**config.mk**
```make
export PLATFORM = ihp-sg13g2
export DESIGN_NAME = csr_access_ctrl
export DESIGN_NICKNAME = d
export VERILOG_FILES = /design/src/rtl/csr_pkg.sv /design/src/rtl/csr_wdata_alu.sv /design/src/rtl/csr_access_ctrl.sv
export SDC_FILE = /design/constraint.sdc
export NUM_CORES = 1
export LEC_CHECK = 0
export BUFFER_PORTS_ARGS = -buffer_cell sg13g2_buf_2
export CAP_MARGIN = 40
export CORE_UTILIZATION = 49
export CTS_CLUSTER_DIAMETER = 80
export CTS_CLUSTER_SIZE = 8
export DETAILED_ROUTE_END_ITERATION = 16
export GPL_TIMING_DRIVEN = 0
export PLACE_DENSITY = 0.79
export SYNTH_ARGS = -nofsm -noshare
export SYNTH_HDL_FRONTEND = slang
export SYNTH_SLANG_ARGS = --single-unit
```
**constraint.sdc**
```tcl
create_clock -name clk_i -period 1.2 [get_ports clk_i]
set_input_delay 0.12 -clock clk_i [delete_from_list [all_inputs] [get_ports clk_i]]
set_output_delay 0.12 -clock clk_i [all_outputs]
set_load 0.01 [all_outputs]
```
**src/rtl/csr_pkg.sv**
```systemverilog
// -----------------------------------------------------------------------------
// csr_pkg
// Shared definitions for the machine-mode CSR access controller:
//   - addresses of the CSRs this controller is allowed to touch
//   - csr_op_e   : Zicsr funct3 encodings
//   - ctrl_state_e : controller sequencing states
//   - small decode helpers used by the controller
// -----------------------------------------------------------------------------
package csr_pkg;

  localparam logic [11:0] CSR_MSTATUS = 12'h300;
  localparam logic [11:0] CSR_MTVEC   = 12'h305;
  localparam logic [11:0] CSR_MEPC    = 12'h341;
  localparam logic [11:0] CSR_MCAUSE  = 12'h342;

  typedef enum logic [2:0] {
    OP_RW  = 3'b001,
    OP_RS  = 3'b010,
    OP_RC  = 3'b011,
    OP_RWI = 3'b101,
    OP_RSI = 3'b110,
    OP_RCI = 3'b111
  } csr_op_e;

  typedef enum logic [2:0] {
    ST_IDLE  = 3'd0,
    ST_READ  = 3'd1,
    ST_WRITE = 3'd2,
    ST_MRET  = 3'd3,
    ST_TRAP  = 3'd4,
    ST_RESP  = 3'd5
  } ctrl_state_e;

  // True for one of the four implemented machine-mode CSRs.
  function automatic logic csr_addr_known(input logic [11:0] addr);
    return (addr == CSR_MSTATUS) || (addr == CSR_MTVEC) ||
           (addr == CSR_MEPC)    || (addr == CSR_MCAUSE);
  endfunction

  // funct3 values 000 and 100 are not Zicsr instructions.
  function automatic logic csr_op_legal(input logic [2:0] op);
    return (op != 3'b000) && (op != 3'b100);
  endfunction

  // Set/clear forms (funct3[1]==1) with a zero operand field never write.
  function automatic logic csr_write_suppressed(input logic [2:0] op,
                                                input logic [4:0] rs1_idx);
    return op[1] && (rs1_idx == 5'd0);
  endfunction

endpackage

```
**src/rtl/csr_wdata_alu.sv**
```systemverilog
// -----------------------------------------------------------------------------
// csr_wdata_alu
// Combinational merge of the old CSR value with the instruction operand.
// Ports:
//   i_op      : funct3 of the CSR instruction
//   i_old     : current CSR value
//   i_rs1_val : rs1 register value (register forms)
//   i_uimm    : 5-bit immediate (immediate forms), zero-extended
//   o_wdata   : value to write back to the CSR
// -----------------------------------------------------------------------------
module csr_wdata_alu
  import csr_pkg::*;
#(
  parameter int unsigned XLEN = 32
) (
  input  logic [2:0]      i_op,
  input  logic [XLEN-1:0] i_old,
  input  logic [XLEN-1:0] i_rs1_val,
  input  logic [4:0]      i_uimm,
  output logic [XLEN-1:0] o_wdata
);

  logic [XLEN-1:0] w_src;

  // Operand select: funct3[2] marks the immediate forms.
  always_comb begin
    if (i_op[2]) begin
      w_src = {{(XLEN-5){1'b0}}, i_uimm};
    end else begin
      w_src = i_rs1_val;
    end
  end

  // Write/set/clear merge.
  always_comb begin
    case (i_op)
      OP_RW, OP_RWI: o_wdata = w_src;
      OP_RS, OP_RSI: o_wdata = i_old | w_src;
      OP_RC, OP_RCI: o_wdata = i_old & ~w_src;
      default:       o_wdata = i_old;
    endcase
  end

endmodule

```
**src/rtl/csr_access_ctrl.sv**
```systemverilog
// -----------------------------------------------------------------------------
// csr_access_ctrl
// Initiator side of the machine-mode CSR file port. Accepts Zicsr and MRET
// requests from execute, sequences read -> read-modify-write on the CSR port,
// raises illegal-instruction exceptions, pulses MRET and returns the old CSR
// value through a valid/ready response.
// Optional build macro: CSR_RO_CHECK_EN -- when defined, a non-suppressed write
// to an address with [11:10]==2'b11 (read-only space) traps.
// Ports:
//   clk_i, rst_i           : clock, synchronous active-high reset
//   req_*                  : request from execute (valid/ready)
//   resp_*                 : response to writeback (valid/ready)
//   csr_we_o/addr_o/wdata_o, csr_rdata_i : CSR file port
//   exception_o/pc_o/cause_o : exception-entry pulse and info
//   mret_o                 : MRET pulse
// All outputs are registered.
// -----------------------------------------------------------------------------
module csr_access_ctrl
  import csr_pkg::*;
#(
  parameter int unsigned     XLEN          = 32,
  parameter logic [XLEN-1:0] ILLEGAL_CAUSE = 32'd2
) (
  input  logic            clk_i,
  input  logic            rst_i,
  input  logic            req_valid_i,
  output logic            req_ready_o,
  input  logic            req_mret_i,
  input  logic [2:0]      req_op_i,
  input  logic [11:0]     req_addr_i,
  input  logic [4:0]      req_rs1_idx_i,
  input  logic [XLEN-1:0] req_rs1_val_i,
  input  logic [XLEN-1:0] req_pc_i,
  output logic            resp_valid_o,
  input  logic            resp_ready_i,
  output logic [XLEN-1:0] resp_rdata_o,
  output logic            resp_illegal_o,
  output logic            csr_we_o,
  output logic [11:0]     csr_addr_o,
  output logic [XLEN-1:0] csr_wdata_o,
  input  logic [XLEN-1:0] csr_rdata_i,
  output logic            exception_o,
  output logic [XLEN-1:0] exception_pc_o,
  output logic [XLEN-1:0] exception_cause_o,
  output logic            mret_o
);

  ctrl_state_e     r_state;
  logic [2:0]      r_op;
  logic [11:0]     r_addr;
  logic [4:0]      r_rs1_idx;
  logic [XLEN-1:0] r_rs1_val;
  logic [XLEN-1:0] r_old;
  logic            r_req_ready;
  logic            r_resp_valid;
  logic [XLEN-1:0] r_resp_rdata;
  logic            r_resp_illegal;
  logic            r_csr_we;
  logic [XLEN-1:0] r_csr_wdata;
  logic            r_exception;
  logic [XLEN-1:0] r_exc_pc;
  logic [XLEN-1:0] r_exc_cause;
  logic            r_mret;

  logic            w_ro_violation;
  logic            w_req_illegal;
  logic            w_suppressed;
  logic [XLEN-1:0] w_wdata;

`ifdef CSR_RO_CHECK_EN
  // Writes into the read-only CSR space trap unless the write is suppressed.
  assign w_ro_violation = (req_addr_i[11:10] == 2'b11) &&
                          !csr_write_suppressed(req_op_i, req_rs1_idx_i);
`else
  assign w_ro_violation = 1'b0;
`endif

  assign w_req_illegal = !csr_op_legal(req_op_i) || !csr_addr_known(req_addr_i) ||
                         w_ro_violation;
  assign w_suppressed  = csr_write_suppressed(r_op, r_rs1_idx);

  // Old value comes straight from the port in READ so the write lands next cycle.
  csr_wdata_alu #(.XLEN(XLEN)) u_wdata_alu (
    .i_op      (r_op),
    .i_old     (csr_rdata_i),
    .i_rs1_val (r_rs1_val),
    .i_uimm    (r_rs1_idx),
    .o_wdata   (w_wdata)
  );

  // Controller FSM; every output register is set on entry to the state that owns it.
  always_ff @(posedge clk_i) begin
    if (rst_i) begin
      r_state        <= ST_IDLE;
      r_op           <= 3'b000;
      r_addr         <= 12'h000;
      r_rs1_idx      <= 5'd0;
      r_rs1_val      <= {XLEN{1'b0}};
      r_old          <= {XLEN{1'b0}};
      r_req_ready    <= 1'b1;
      r_resp_valid   <= 1'b0;
      r_resp_rdata   <= {XLEN{1'b0}};
      r_resp_illegal <= 1'b0;
      r_csr_we       <= 1'b0;
      r_csr_wdata    <= {XLEN{1'b0}};
      r_exception    <= 1'b0;
      r_exc_pc       <= {XLEN{1'b0}};
      r_exc_cause    <= {XLEN{1'b0}};
      r_mret         <= 1'b0;
    end else begin
      case (r_state)
        ST_IDLE: begin
          if (req_valid_i && r_req_ready) begin
            r_op        <= req_op_i;
            r_addr      <= req_addr_i;
            r_rs1_idx   <= req_rs1_idx_i;
            r_rs1_val   <= req_rs1_val_i;
            r_req_ready <= 1'b0;
            if (req_mret_i) begin
              r_state <= ST_MRET;
              r_mret  <= 1'b1;
            end else if (w_req_illegal) begin
              // The faulting PC is captured directly into the exception output.
              r_state     <= ST_TRAP;
              r_exception <= 1'b1;
              r_exc_pc    <= req_pc_i;
              r_exc_cause <= ILLEGAL_CAUSE;
            end else begin
              r_state <= ST_READ;
            end
          end
        end
        ST_READ: begin
          r_old <= csr_rdata_i;
          if (w_suppressed) begin
            r_state        <= ST_RESP;
            r_resp_valid   <= 1'b1;
            r_resp_rdata   <= csr_rdata_i;
            r_resp_illegal <= 1'b0;
          end else begin
            r_state     <= ST_WRITE;
            r_csr_we    <= 1'b1;
            r_csr_wdata <= w_wdata;
          end
        end
        ST_WRITE: begin
          r_csr_we       <= 1'b0;
          r_state        <= ST_RESP;
          r_resp_valid   <= 1'b1;
          r_resp_rdata   <= r_old;
          r_resp_illegal <= 1'b0;
        end
        ST_MRET: begin
          r_mret         <= 1'b0;
          r_state        <= ST_RESP;
          r_resp_valid   <= 1'b1;
          r_resp_rdata   <= {XLEN{1'b0}};
          r_resp_illegal <= 1'b0;
        end
        ST_TRAP: begin
          r_exception    <= 1'b0;
          r_exc_pc       <= {XLEN{1'b0}};
          r_exc_cause    <= {XLEN{1'b0}};
          r_state        <= ST_RESP;
          r_resp_valid   <= 1'b1;
          r_resp_rdata   <= {XLEN{1'b0}};
          r_resp_illegal <= 1'b1;
        end
        ST_RESP: begin
          if (resp_ready_i) begin
            r_state        <= ST_IDLE;
            r_resp_valid   <= 1'b0;
            r_resp_rdata   <= {XLEN{1'b0}};
            r_resp_illegal <= 1'b0;
            r_req_ready    <= 1'b1;
          end
        end
        default: begin
          r_state      <= ST_IDLE;
          r_req_ready  <= 1'b1;
          r_resp_valid <= 1'b0;
          r_csr_we     <= 1'b0;
          r_exception  <= 1'b0;
          r_mret       <= 1'b0;
        end
      endcase
    end
  end

  assign req_ready_o       = r_req_ready;
  assign resp_valid_o      = r_resp_valid;
  assign resp_rdata_o      = r_resp_rdata;
  assign resp_illegal_o    = r_resp_illegal;
  assign csr_we_o          = r_csr_we;
  assign csr_addr_o        = r_addr;
  assign csr_wdata_o       = r_csr_wdata;
  assign exception_o       = r_exception;
  assign exception_pc_o    = r_exc_pc;
  assign exception_cause_o = r_exc_cause;
  assign mret_o            = r_mret;

endmodule

```
# Word level (Yosys, flattened, before mapping)
# Index checks and enable logic that the tools add are counted.
[totals]
out_inout_bits = 146
wordCells = 120
regBits = 221
in_bits = 121
[op_classes]
n_mux = 36
n_reduce_logical = 36
eq_ne = 23
bitwise = 9
[ops]
columns = ["operator", "count"]
rows = [
  ["$mux W32", 9],
  ["$pmux W32 S2", 2],
  ["$pmux W32 S4", 1],
  ["$pmux W32 S3", 1],
  ["$eq A12 B10 Y1 const B", 4],
  ["$and A32 B32 Y32", 1],
  ["$not A32 Y32", 1],
  ["$or A32 B32 Y32", 1],
  ["$reduce_or A4 Y1", 4],
  ["$eq A3 B3 Y1 const B", 5],
  ["$mux W3", 5],
  ["$reduce_and A3 Y1", 5],
  ["$ne A2 B2 Y1 const B", 7],
  ["$eq A3 B2 Y1 const B", 4],
  ["$pmux W3 S4", 1],
  ["$mux W1", 11],
  ["$reduce_or A2 Y1", 5],
  ["$pmux W1 S4", 2],
  ["$reduce_and A2 Y1", 4],
  ["$reduce_and A4 Y1", 2],
  ["$reduce_bool A4 Y1", 2],
  ["$eq A3 B1 Y1 const B", 2],
  ["$not A1 Y1", 6],
  ["$pmux W1 S2", 3],
  ["other kinds (10)", 16],
]

# Longest topological paths before layout
# Gate-level depths: netlist (run 1).
[depth]
ltp_word = 10
depth_mapped = 9
depth_no_buf = 5

# By module
# A second synthesis (run 1) with hierarchy kept.
[unflattened]
hier_cells = 1059
area_unflattened_um2 = 17400.0
[modules_own_cells]
columns = ["mod", "instances", "cells_per_inst", "area_per_inst_um2"]
rows = [
  ["csr_access_ctrl", 1, 913, 15881.4],
  ["csr_wdata_alu", 1, 146, 1518.7],
]

# Least setup slack after synthesis (run 1)
# No wires, ideal clock.
[synth_timing]
path_kind = "register to register"
startpoint = "reg r_state[2]"
endpoint = "reg r_exc_pc[18], in the netlist exception_pc_o[18]"
setup_time_ns = 0.122
arrival_time_ns = 1.024
path_stages_with_launch = 9
slack_ns = 0.054
required_ns = 1.078
path_cell_list = "dfrbpq_1 > buf_8 > nor2_2 > nand2b_1 > nor4_2 > nand2b_2 > buf_16 > buf_16 > mux2_1"
[synth_via]
elab_chain_len = 3
elab_cells_between_ends = 8
cone_classes = "eq/ne: 4; mux: 1; reduce/logical: 3"
[synth_lines]
columns = ["item", "line_no", "source"]
rows = [
  ["start, declared", "csr_access_ctrl.sv:48", "ctrl_state_e r_state;"],
  ["start signal, assigned", "csr_access_ctrl.sv:94", "r_state <= ST_IDLE;"],
  ["start signal, assigned", "csr_access_ctrl.sv:120", "r_state <= ST_MRET;"],
  ["start signal, assigned", "csr_access_ctrl.sv:124", "r_state <= ST_TRAP;"],
  ["$eq A3 B3 Y1 / $logic_not A3 Y1 (equally long branches)", "csr_access_ctrl.sv:111", "case (r_state)"],
  ["$reduce_bool A2 Y1 (no line) / $ne A2 B2 Y1 (equally long branches)", "--", ""],
  ["$reduce_and A4 Y1 (no line)", "--", ""],
  ["end signal, assigned", "csr_access_ctrl.sv:107", "r_exc_pc <= {XLEN{1'b0}};"],
  ["end signal, assigned", "csr_access_ctrl.sv:126", "r_exc_pc <= req_pc_i;"],
  ["end signal, assigned", "csr_access_ctrl.sv:162", "r_exc_pc <= {XLEN{1'b0}};"],
  ["end, declared", "csr_access_ctrl.sv:61", "logic [XLEN-1:0] r_exc_pc;"],
]
# Several ways; a longest one is shown, not always the timed one.
# A chain may end at the register's enable or synchronous reset.

# Final worst setup path (run 1)
[layout_timing]
startpoint = "reg r_rs1_idx[0]"
endpoint = "reg r_resp_rdata[18], in the netlist resp_rdata_o[18]"
[layout_via]
elab_chain_len = 4
[layout_lines]
columns = ["item", "line_no", "source"]
rows = [
  ["start, declared", "csr_access_ctrl.sv:51", "logic [4:0] r_rs1_idx;"],
  ["start signal, assigned", "csr_access_ctrl.sv:116", "r_rs1_idx <= req_rs1_idx_i;"],
  ["$logic_not A5 Y1", "csr_pkg.sv:48", "return op[1] && (rs1_idx == 5'd0);"],
  ["$logic_and A1 B1 Y1", "csr_pkg.sv:48", ""],
  ["$ne A2 B2 Y1 (no line)", "--", ""],
  ["$reduce_and A3 Y1 (no line)", "--", ""],
  ["end signal, assigned", "csr_access_ctrl.sv:102", "r_resp_rdata <= {XLEN{1'b0}};"],
  ["end signal, assigned", "csr_access_ctrl.sv:138", "r_resp_rdata <= csr_rdata_i;"],
  ["end signal, assigned", "csr_access_ctrl.sv:150", "r_resp_rdata <= r_old;"],
  ["end, declared", "csr_access_ctrl.sv:56", "logic [XLEN-1:0] r_resp_rdata;"],
]
# Every way passes these cells.

==> results.cfg, run 1 <==
[die]
rows = 49
initial_core_util_pct = 49.7
die_h_um = 222
tapCellCount = 0
dieArea_um2 = 49400
ioPinCount = 267
core-area_um2 = 34600
fp.dieW_um = 222

[timing]
drv_fanout = 1
setup_ws_ps = -185
post-route-min-period_ps = 1380
max_slew_margin_pct = 86.7
max_freq_mhz = 722
rsz0062_at_grt = yes
worst_slew_pin_slew_ps = 333
report.final.slew_viol_count = 0
finalSetupViolCount = 106
skew_ps = 18.1
hold_viol_final = 0
finalSetupTns_ps = -7870
fin_crit_sh_pct = 115

[clock_network]
h-tree-depth = 5
cts_tree = built
clock_latency_ps = 380
cts-root-buf = buf_8
clk_pin_slew_ps = 30
cts_sinks = 190
clk_path_buf_depth = 3
numCtsBuffers = 49

[logic_synthesis]
yosysSeqAreaShare_pct = 54.2
syn_area_um2 = 17200
ys_seq_elements = 190
yosysUniqueCellTypes = 33
syn_inst = 1000
ys.warnings.count = 1
syn_avg_cell_area_um2 = 17.2

[global_routing]
grt_pass1_wl_um = 77400
antenna_found_initial = 0
grt_pass1_vias = 10200
grt_usage_pct = 13.9
grt_max_degree = 17
grt_overflow = 0

[status]
violations = fanout limit, setup timing
outcome = complete, but fails checks

[worst_setup_path]
endpoint_kind = register
r2r_cells = 9
required_ps = 1440
critPathMaxFanout = 8
start_kind = register
criticalPathCategory = reg2reg
critPathArrivalTime_ps = 1630

[worst_hold_path]
worstHoldPathCells = 3
hold_class = in2reg

[power_and_ir_drop]
vdd_drop_max_mv = 31.3
power_density_nw_per_um2 = 1120
leakagePower_nw = 711
finalPower_mw = 31.7

[drt]
wirelength_um = 57700
drt_first_iter_violations = 811
wl_per_cell_um = 33.0
vias = 10500
drcViolationCount = 0
drt_first_pass_iters = 5
viasPerCell = 6.02
drtAntennaViolNets = 0

[cells_and_area]
syn_to_final_growth_pct = 64.9
mostFrequentLayoutCell = buf_2
drive_gt1_share_pct = 35.6
antenna_cells = 0
nets = 1872
final_cell_mix = buf_2, tiehi, dfrbpq_1

[placement]
place_congestion = 0.584
dp_hpwl_um = 36900
io_buffers = 233

[flow_run]
drv_cap = 0
-- sequential cells by signal, indices dropped and copies added, names as in the netlist, 3 cells and up --
name            flops
exception_pc_o     32
r_rs1_val          32
r_state             3
resp_rdata_o       32
r_rs1_idx           5
r_op                3
r_old              32
csr_addr_o         12
csr_wdata_o        32
-- cell families after synthesis --
family                    Yosys count  share of synthesized area [%]
xor gates and xnor gates            1                         0.0845
DFF                               190                           54.2
AOI/OAI and AO/OA                 205                           13.0
muxes                              38                           4.01
other                               2                         0.0845
buffers and inverters             127                           7.77
and+or+nand+nor                   437                           20.8
-- layer usage --
metal   up-vias  routed length (µm)  track usage, %
Metal5        -                 105               0
Metal3      653               22500            20.4
Metal2     5028               30200            35.7
Metal1     4843                   -               -
Metal4       17                4880            1.28
-- layout make-up --
| cell class | count | area [µm²] |
|---|---|---|
| inverter | 5 | 29.0 |
| buffer | 111 | 1650 |
| tie | 221 | 1600 |
| clock buffer | 49 | 1500 |
| sequential | 190 | 9320 |
| fill | 1139 | 6250 |
| timing repair buffer | 492 | 6680 |
| multi-input combinational | 681 | 7530 |
| clock inverter | 2 | 10.9 |
-- synth_stat cells --
| master | count | area share [%] |
|---|---|---|
| tielo | 1 | 0.042 |
| buf_16 | 2 | 0.53 |
| nand3_1 | 1 | 0.053 |
| nor2_1 | 71 | 3.0 |
| nor4_1 | 2 | 0.13 |
| nand2b_1 | 10 | 0.53 |
| nand2_1 | 174 | 7.3 |
| a221oi_1 | 66 | 5.6 |
| a22oi_1 | 2 | 0.13 |
| inv_1 | 5 | 0.16 |
| buf_4 | 7 | 0.59 |
| or2_1 | 2 | 0.11 |
| buf_2 | 19 | 1.0 |
| nor3_2 | 2 | 0.19 |
| nor3_1 | 68 | 3.6 |
| a21oi_2 | 1 | 0.084 |
| a21oi_1 | 95 | 5.0 |
| buf_1 | 78 | 3.3 |
| buf_8 | 16 | 2.2 |
| mux2_1 | 38 | 4.0 |
| nor2_2 | 2 | 0.13 |
| nor2b_2 | 2 | 0.15 |
| or3_1 | 1 | 0.074 |
| a21o_1 | 3 | 0.22 |
| and2_1 | 48 | 2.5 |
| nor4_2 | 1 | 0.13 |
| o21ai_1 | 38 | 2.0 |
| tiehi | 1 | 0.042 |
| or4_1 | 2 | 0.17 |
| nand2b_2 | 1 | 0.084 |
| nor2b_1 | 50 | 2.6 |
| xor2_1 | 1 | 0.084 |
| dfrbpq_1 | 190 | 54 |
-- path summary, 6_finish.rpt --
| check | slack [ps] | endpoint | start |
|---|---|---|---|
| worst max register to register | -180 | resp_rdata_o[18]$_SDFFE_PP0P_ | r_rs1_idx[0]$_SDFFE_PP0P_ |
| worst max-delay path | -180 | resp_rdata_o[18]$_SDFFE_PP0P_ | r_rs1_idx[0]$_SDFFE_PP0P_ |
| worst min register to register | 300 | csr_addr_o[2]$_SDFFE_PP0P_ | csr_addr_o[2]$_SDFFE_PP0P_ |
| worst min-delay path | 30 | r_state[1]$_SDFFE_PP0P_ | req_mret_i |
-- through the flow --
stage	setup WS, ps	cells	hold WS, ps	util [%]	instance area [µm²]
finish	-185	1751	29.0	81.9	28300
global route	-240	1751	18.3	81.9	28300
CTS	-102	1729	0.486	77.1	26700
floorplan	53.9	1219	226	-	18800
detailed placement	-741	1527	287	62.0	21400
global placement	-174	1452	274	60.4	20900
-- power breakdown --
part | switching, mW | internal (mW)
sequential | 0.869 | 11.3
combinational | 6.02 | 7.42
clock | 2.12 | 3.97
total | 9.00 | 22.7
-- critical path, cell delays in order, from the launching register on --
cell and delay [ps]:
dfrbpq_1 220, or4_1 190, nor3_2 170, a21o_1 190, buf_8 110, buf_16 80
buf_16 70, buf_16 70, nor2_2 30, nor3_2 110
-- timing repair --
action / CTS / global route
setup buffers: 45 / 29
hold buffers: 115 / 1
pin swaps: 66 / 78
gates resized for setup: 230 / 214
hold endpoints to repair: 128 / 1
endpoints found under the setup margin: 180 / 177
(Power assumes the default switching activity.)
==> run 2: changes to the inputs <==
--- a/config.mk
+++ b/config.mk
@@ -13,6 +13,7 @@
 export DETAILED_ROUTE_END_ITERATION = 16
 export GPL_TIMING_DRIVEN = 0
 export PLACE_DENSITY = 0.79
+export SETUP_SLACK_MARGIN = 0.15
 export SYNTH_ARGS = -nofsm -noshare
 export SYNTH_HDL_FRONTEND = slang
 export SYNTH_SLANG_ARGS = --single-unit
==> run 2 against run 1 <==
The run still ends with fanout limit, setup timing unresolved. First-iteration DRC count is 45% higher. Utilization is 4.9 points higher. Count of clock-buffer cells in the layout stayed put. Highest routed layer unchanged.
==> results.cfg, run 2 (synthesis gave the netlist of run 1 again) <==
[status]
outcome = complete, but fails checks
violations = fanout limit, setup timing

[die]
die_h_um = 222
initial_core_util_pct = 49.7
dieArea_um2 = 49400
rows = 49
ioPinCount = 267
core-area_um2 = 34600
fp.dieW_um = 222
tapCellCount = 0

[timing]
skew_ps = 9.50
max_freq_mhz = 691
finalSetupViolCount = 183
post-route-min-period_ps = 1450
rsz0062_at_grt = yes
fin_crit_sh_pct = 121
worst_slew_pin_slew_ps = 312
report.final.slew_viol_count = 0
drv_fanout = 1
hold_viol_final = 0
finalHoldWorstSlack_ps = 29.0
max_slew_margin_pct = 87.6
finalSetupTns_ps = -24360
setup_ws_ps = -247

[worst_hold_path]
hp-start = req_mret_i
hold_class = in2reg
worstHoldPathCells = 3
whs_endpoint = r_state[1]$_SDFFE_PP0P_

[worst_setup_path]
reg2reg_from = r_state[0]$_SDFFE_PP0P_
reg2reg_slack_ps = -250
critPathMaxFanout = 5
criticalPathCategory = reg2reg
rr_endpoint = resp_rdata_o[4]$_SDFFE_PP0P_
required_ps = 1450
r2r_cells = 11
start_kind = register
endpoint_kind = register
critPathArrivalTime_ps = 1690

[cells_and_area]
fin_cells = 1790
nets = 1911
final_cell_area_um2 = 30000
syn_to_final_growth_pct = 74.8
final_cell_mix = buf_2, tiehi, dfrbpq_1
drive_gt1_share_pct = 41.0
mostFrequentLayoutCell = buf_2
final_core_util_pct = 86.8
fillers = 900
antenna_cells = 0

[drt]
routed-wl-metal4_um = 8030
wirelength_um = 66700
viasPerCell = 6.38
vias = 11400
drt_first_pass_iters = 5
drtAntennaViolNets = 0
drcViolationCount = 0
wl_metal2_um = 33500
highest_layer = Metal5
wl_metal3_um = 25100
drt_first_iter_violations = 1177
wl_per_cell_um = 37.3

[power_and_ir_drop]
finalPower_mw = 34.3
leakagePower_nw = 675
vdd_drop_max_mv = 23.7
power_density_nw_per_um2 = 1140

[clock_network]
cts_sinks = 190
cts_tree = built
numCtsBuffers = 49
cts-root-buf = buf_8
clock_latency_ps = 380
clk_pin_slew_ps = 30
clk_path_buf_depth = 3
h-tree-depth = 5

[placement]
io_buffers = 233
dp_cells = 1528
dp_hpwl_um = 36400
place_area_um2 = 21600
place_congestion = 0.572
post-place-ws_ps = -761

[global_routing]
grt_max_degree = 17
antenna_found_initial = 0
grt_pass1_wl_um = 81100
grt_overflow = 0
grt_usage_pct = 14.6
grt_pass1_vias = 10500

[flow_run]
drv_cap = 0
[run 2: cell types whose count changed in the layout (fill, tap and decap cells not counted), moves of 6 or more]
cell | previous run | this run
a21oi_2 | 54 | 84
buf_2 | 255 | 262
buf_1 | 134 | 124
a21oi_1 | 42 | 12
buf_8 | 74 | 107
nand2_1 | 128 | 88
buf_16 | 60 | 78
buf_4 | 13 | 7
nor3_2 | 47 | 40
nand2_2 | 46 | 86
nor3_1 | 23 | 30
[run 2: critical path: stages, from the launching register on]
cell and delay [ps]:
dfrbpq_1 200, buf_8 100, buf_8 70, buf_8 70, nor2b_2 90, o21ai_1 180, a21oi_2 90, buf_2 100
buf_8 80, buf_8 70, a221oi_1 160, nor3_2 90
[run 2: worst max path at each step]
| stage | startpoint | to | slack, ps | cells past startpoint |
|---|---|---|---|---|
| after CTS | r_state[0]$_SDFFE_PP0P_ | exception_pc_o[25]$_SDFFE_PP0P_ | -130 | 10 |
| after global placement | r_rs1_idx[3]$_SDFFE_PP0P_ | resp_rdata_o[0]$_SDFFE_PP0P_ | -210 | 6 |
| final | r_state[0]$_SDFFE_PP0P_ | resp_rdata_o[4]$_SDFFE_PP0P_ | -250 | 11 |
| after detailed placement | req_addr_i[0] | exception_pc_o[25]$_SDFFE_PP0P_ | -760 | 10 |
| after floorplan | req_addr_i[0] | exception_pc_o[18]$_SDFFE_PP0P_ | 60 | 7 |
| after global routing | r_state[0]$_SDFFE_PP0P_ | exception_pc_o[25]$_SDFFE_PP0P_ | -330 | 10 |
[run 2: area by class of cell]
| type | count | area [µm²] | share of cell area, % |
|---|---|---|---|
| clock inverter | 2 | 10.9 | 0.0363 |
| buffer | 122 | 2210 | 7.37 |
| tie | 221 | 1600 | 5.34 |
| multi-input combinational | 681 | 7780 | 25.9 |
| clock buffer | 49 | 1500 | 5.01 |
| inverter | 5 | 29.0 | 0.0967 |
| sequential | 190 | 9320 | 31.0 |
| timing repair buffer | 520 | 7570 | 25.2 |
[run 2: power by group]
part           internal, mW  switching [mW]  total, mW
combinational          9.15            6.86       16.0
clock                  3.97            2.16       6.13
sequential             11.3           0.897       12.2
total                  24.4            9.92       34.3
[run 2: metal layers]
metal | up-vias | GRT usage, %
Metal4 | 13 | 1.64
Metal1 | 4929 | -
Metal3 | 942 | 20.7
Metal5 | - | 0
Metal2 | 5540 | 38.0
[run 2: repair_timing]
action                                  CTS  global route
hold buffers                            110             3
endpoints found under the hold margin   131             3
gates resized for setup                 387           212
setup buffers                            59            39
pin swaps                               120           107
endpoints found under the setup margin  187           189
==> run 3: changes to the inputs <==
--- a/config.mk
+++ b/config.mk
@@ -5,6 +5,7 @@
 export SDC_FILE = /design/constraint.sdc
 export NUM_CORES = 1
 export LEC_CHECK = 0
+export ABC_AREA = 1
 export BUFFER_PORTS_ARGS = -buffer_cell sg13g2_buf_2
 export CAP_MARGIN = 40
 export CORE_UTILIZATION = 49
@@ -12,7 +13,7 @@
 export CTS_CLUSTER_SIZE = 8
 export DETAILED_ROUTE_END_ITERATION = 16
 export GPL_TIMING_DRIVEN = 0
-export PLACE_DENSITY = 0.79
+export PLACE_DENSITY = 0.78
 export SETUP_SLACK_MARGIN = 0.15
 export SYNTH_ARGS = -nofsm -noshare
 export SYNTH_HDL_FRONTEND = slang
==> run 3 against run 2 <==
The flow still finishes with violations (fanout limit, setup timing). Register-to-register slack lost 120 ps. Fmax down 7.4%. Setup slack got worse by 120 ps. First-iteration DRC count fell by 9.9%. Synthesized cell count grew 14%.
==> results.cfg, run 3 <==
[status]
outcome = complete, but fails checks
violations = fanout limit, setup timing

[logic_synthesis]
ys.warnings.count = 1
syn_avg_cell_area_um2 = 15.4
synth_top_area_share_pct = 52.8
syn_area_um2 = 17600
yosysUniqueCellTypes = 30
yosysMostFrequentCell = dfrbpq_1
yosysSeqAreaShare_pct = 52.8
yosys.area.top_type = dfrbpq_1
synth_area_leaders = dfrbpq_1, nand2_1, a21oi_1
synthTopCellsByCount = dfrbpq_1, nand2_1, a21oi_1
syn_inst = 1142
ys_seq_elements = 190
dominantRegCellSynth = dfrbpq_1

[die]
ioPinCount = 267
die_h_um = 225
rows = 49
tapCellCount = 0
core-area_um2 = 35000
initial_core_util_pct = 50.4
dieArea_um2 = 50500
fp.dieW_um = 225

[cells_and_area]
final_cell_area_um2 = 29200
fillers = 1069
antenna_cells = 0
nets = 2031
mostFrequentLayoutCell = buf_2
syn_to_final_growth_pct = 65.8
fin_cells = 1911
drive_gt1_share_pct = 35.8
final_cell_mix = buf_2, tiehi, dfrbpq_1

[clock_network]
numCtsBuffers = 49
h-tree-depth = 5
clk_path_buf_depth = 3
cts-root-buf = buf_8
cts_sinks = 190
clock_latency_ps = 380
clk_pin_slew_ps = 30
cts_tree = built

[drt]
viasPerCell = 6.12
wl_per_cell_um = 33.1
wirelength_um = 63200
drcViolationCount = 0
vias = 11700
drt_first_pass_iters = 5
drtAntennaViolNets = 0
drt_first_iter_violations = 1060

[worst_setup_path]
critPathMaxFanout = 6
start_kind = register
endpoint_kind = register
required_ps = 1440
critPathArrivalTime_ps = 1810
criticalPathCategory = reg2reg

[global_routing]
antenna_found_initial = 0
grt_max_degree = 17
grt_overflow = 0
grt_pass1_wl_um = 86600
grt_pass1_vias = 11100
grt_usage_pct = 15.1

[flow_run]
drv_cap = 0

[placement]
dp_cells = 1677
place_area_um2 = 22000
io_buffers = 234
dp_hpwl_um = 37900
place_congestion = 0.551

[worst_hold_path]
hold_class = in2reg

[timing]
worst_slew_pin_slew_ps = 298
hold_viol_final = 0
max_slew_margin_pct = 88.1
finalSetupTns_ps = -34620
skew_ps = 11.4
finalSetupViolCount = 181
report.final.slew_viol_count = 0
max_freq_mhz = 640
rsz0062_at_grt = yes
drv_fanout = 1
setup_ws_ps = -362
fin_crit_sh_pct = 130
post-route-min-period_ps = 1560

[power_and_ir_drop]
vdd_drop_max_mv = 24.6
finalPower_mw = 32.7
power_density_nw_per_um2 = 1120
leakagePower_nw = 711
-- run 3: cell count changes in the layout (fill, tap and decap cells not counted), sizes merged, moves of 58 or more --
cell,delta
a21oi,+66
inv,+76
nor2,+95
a221oi,-66
a22oi,+58
nor3,-67
-- run 3: cell families (layout without fill, tap and decap cells) --
group / Yosys count / after routing / share of synthesized area, %
AND/OR/NAND/NOR: 433 / 433 / 19.7
AO/OA/AOI/OAI: 317 / 317 / 17.8
buffers and inverters: 199 / 749 / 9.55
flip-flops: 190 / 190 / 52.8
other: 2 / 221 / 0.0823
XOR/XNOR: 1 / 1 / 0.0823
-- run 3: final cells by class --
| cell class | count | area (µm²) | area share [%] |
|---|---|---|---|
| Timing Repair Buffer | 498 | 7030 | 24.0 |
| Tie cell | 221 | 1600 | 5.48 |
| Buffer | 118 | 1860 | 6.37 |
| Inverter | 81 | 504 | 1.72 |
| Multi-Input combinational cell | 751 | 7410 | 25.3 |
| Clock inverter | 2 | 10.9 | 0.0372 |
| Sequential cell | 190 | 9310 | 31.8 |
| Clock buffer | 50 | 1510 | 5.17 |
-- run 3: worst paths after layout --
check,start,end,cells past startpoint,slack [ps]
worst max-delay path,r_op[1]$_SDFFE_PP0P_,resp_valid_o$_SDFFE_PP0P_,15,-360
worst min register to register,csr_addr_o[2]$_SDFFE_PP0P_,csr_addr_o[2]$_SDFFE_PP0P_,2,290
worst max register to register,r_op[1]$_SDFFE_PP0P_,resp_valid_o$_SDFFE_PP0P_,15,-360
worst min-delay path,req_pc_i[24],exception_pc_o[24]$_SDFFE_PP0P_,5,30
-- run 3: critical path, stage by stage, from the launching register on --
cell	delay (ps)
dfrbpq_1	190
buf_8	80
inv_8	20
nor2_2	40
nand4_1	90
buf_4	110
nand2_2	40
buf_8	80
buf_16	60
buf_1	100
buf_16	90
buf_16	70
buf_2	110
and3_1	150
o21ai_1	90
nor2b_1	90
-- run 3: per-layer routing --
| metal | part of all wire, % | GRT usage [%] | up-vias | wire [µm] |
|---|---|---|---|---|
| Metal3 | 38 | 20.7 | 903 | 24300 |
| Metal5 | 0.049 | 0 | - | 31 |
| Metal4 | 12 | 2.36 | 8 | 7420 |
| Metal2 | 50 | 39.7 | 5590 | 31400 |
| Metal1 | - | - | 5203 | - |
-- run 3: power breakdown --
part / switching (mW) / total, mW / internal, mW
clock network: 2.15 / 6.12 / 3.98
logic: 6.78 / 14.5 / 7.68
registers: 0.787 / 12.1 / 11.3
total: 9.72 / 32.7 / 23.0
-- run 3: stage by stage --
| step | setup slack (ps) | utilization (%) | hold WS (ps) |
|---|---|---|---|
| 2_1_floorplan | 29.6 | - | 230 |
| 3_3_place_gp | -226 | 61.0 | 275 |
| 3_5_place_dp | -1020 | 62.7 | 277 |
| 4_1_cts | -377 | 80.9 | 1.84 |
| 5_1_grt | -426 | 83.5 | 17.8 |
| 6_report | -362 | 83.5 | 34.6 |
-- run 3: what timing repair did --
action                                  CTS  global route
endpoints found under the setup margin  185           188
gates cloned                              0             0
pin swaps                                81            36
setup buffers                            60            19
hold buffers                            103             0
endpoints found under the hold margin   108             0
resized for setup                       351           104
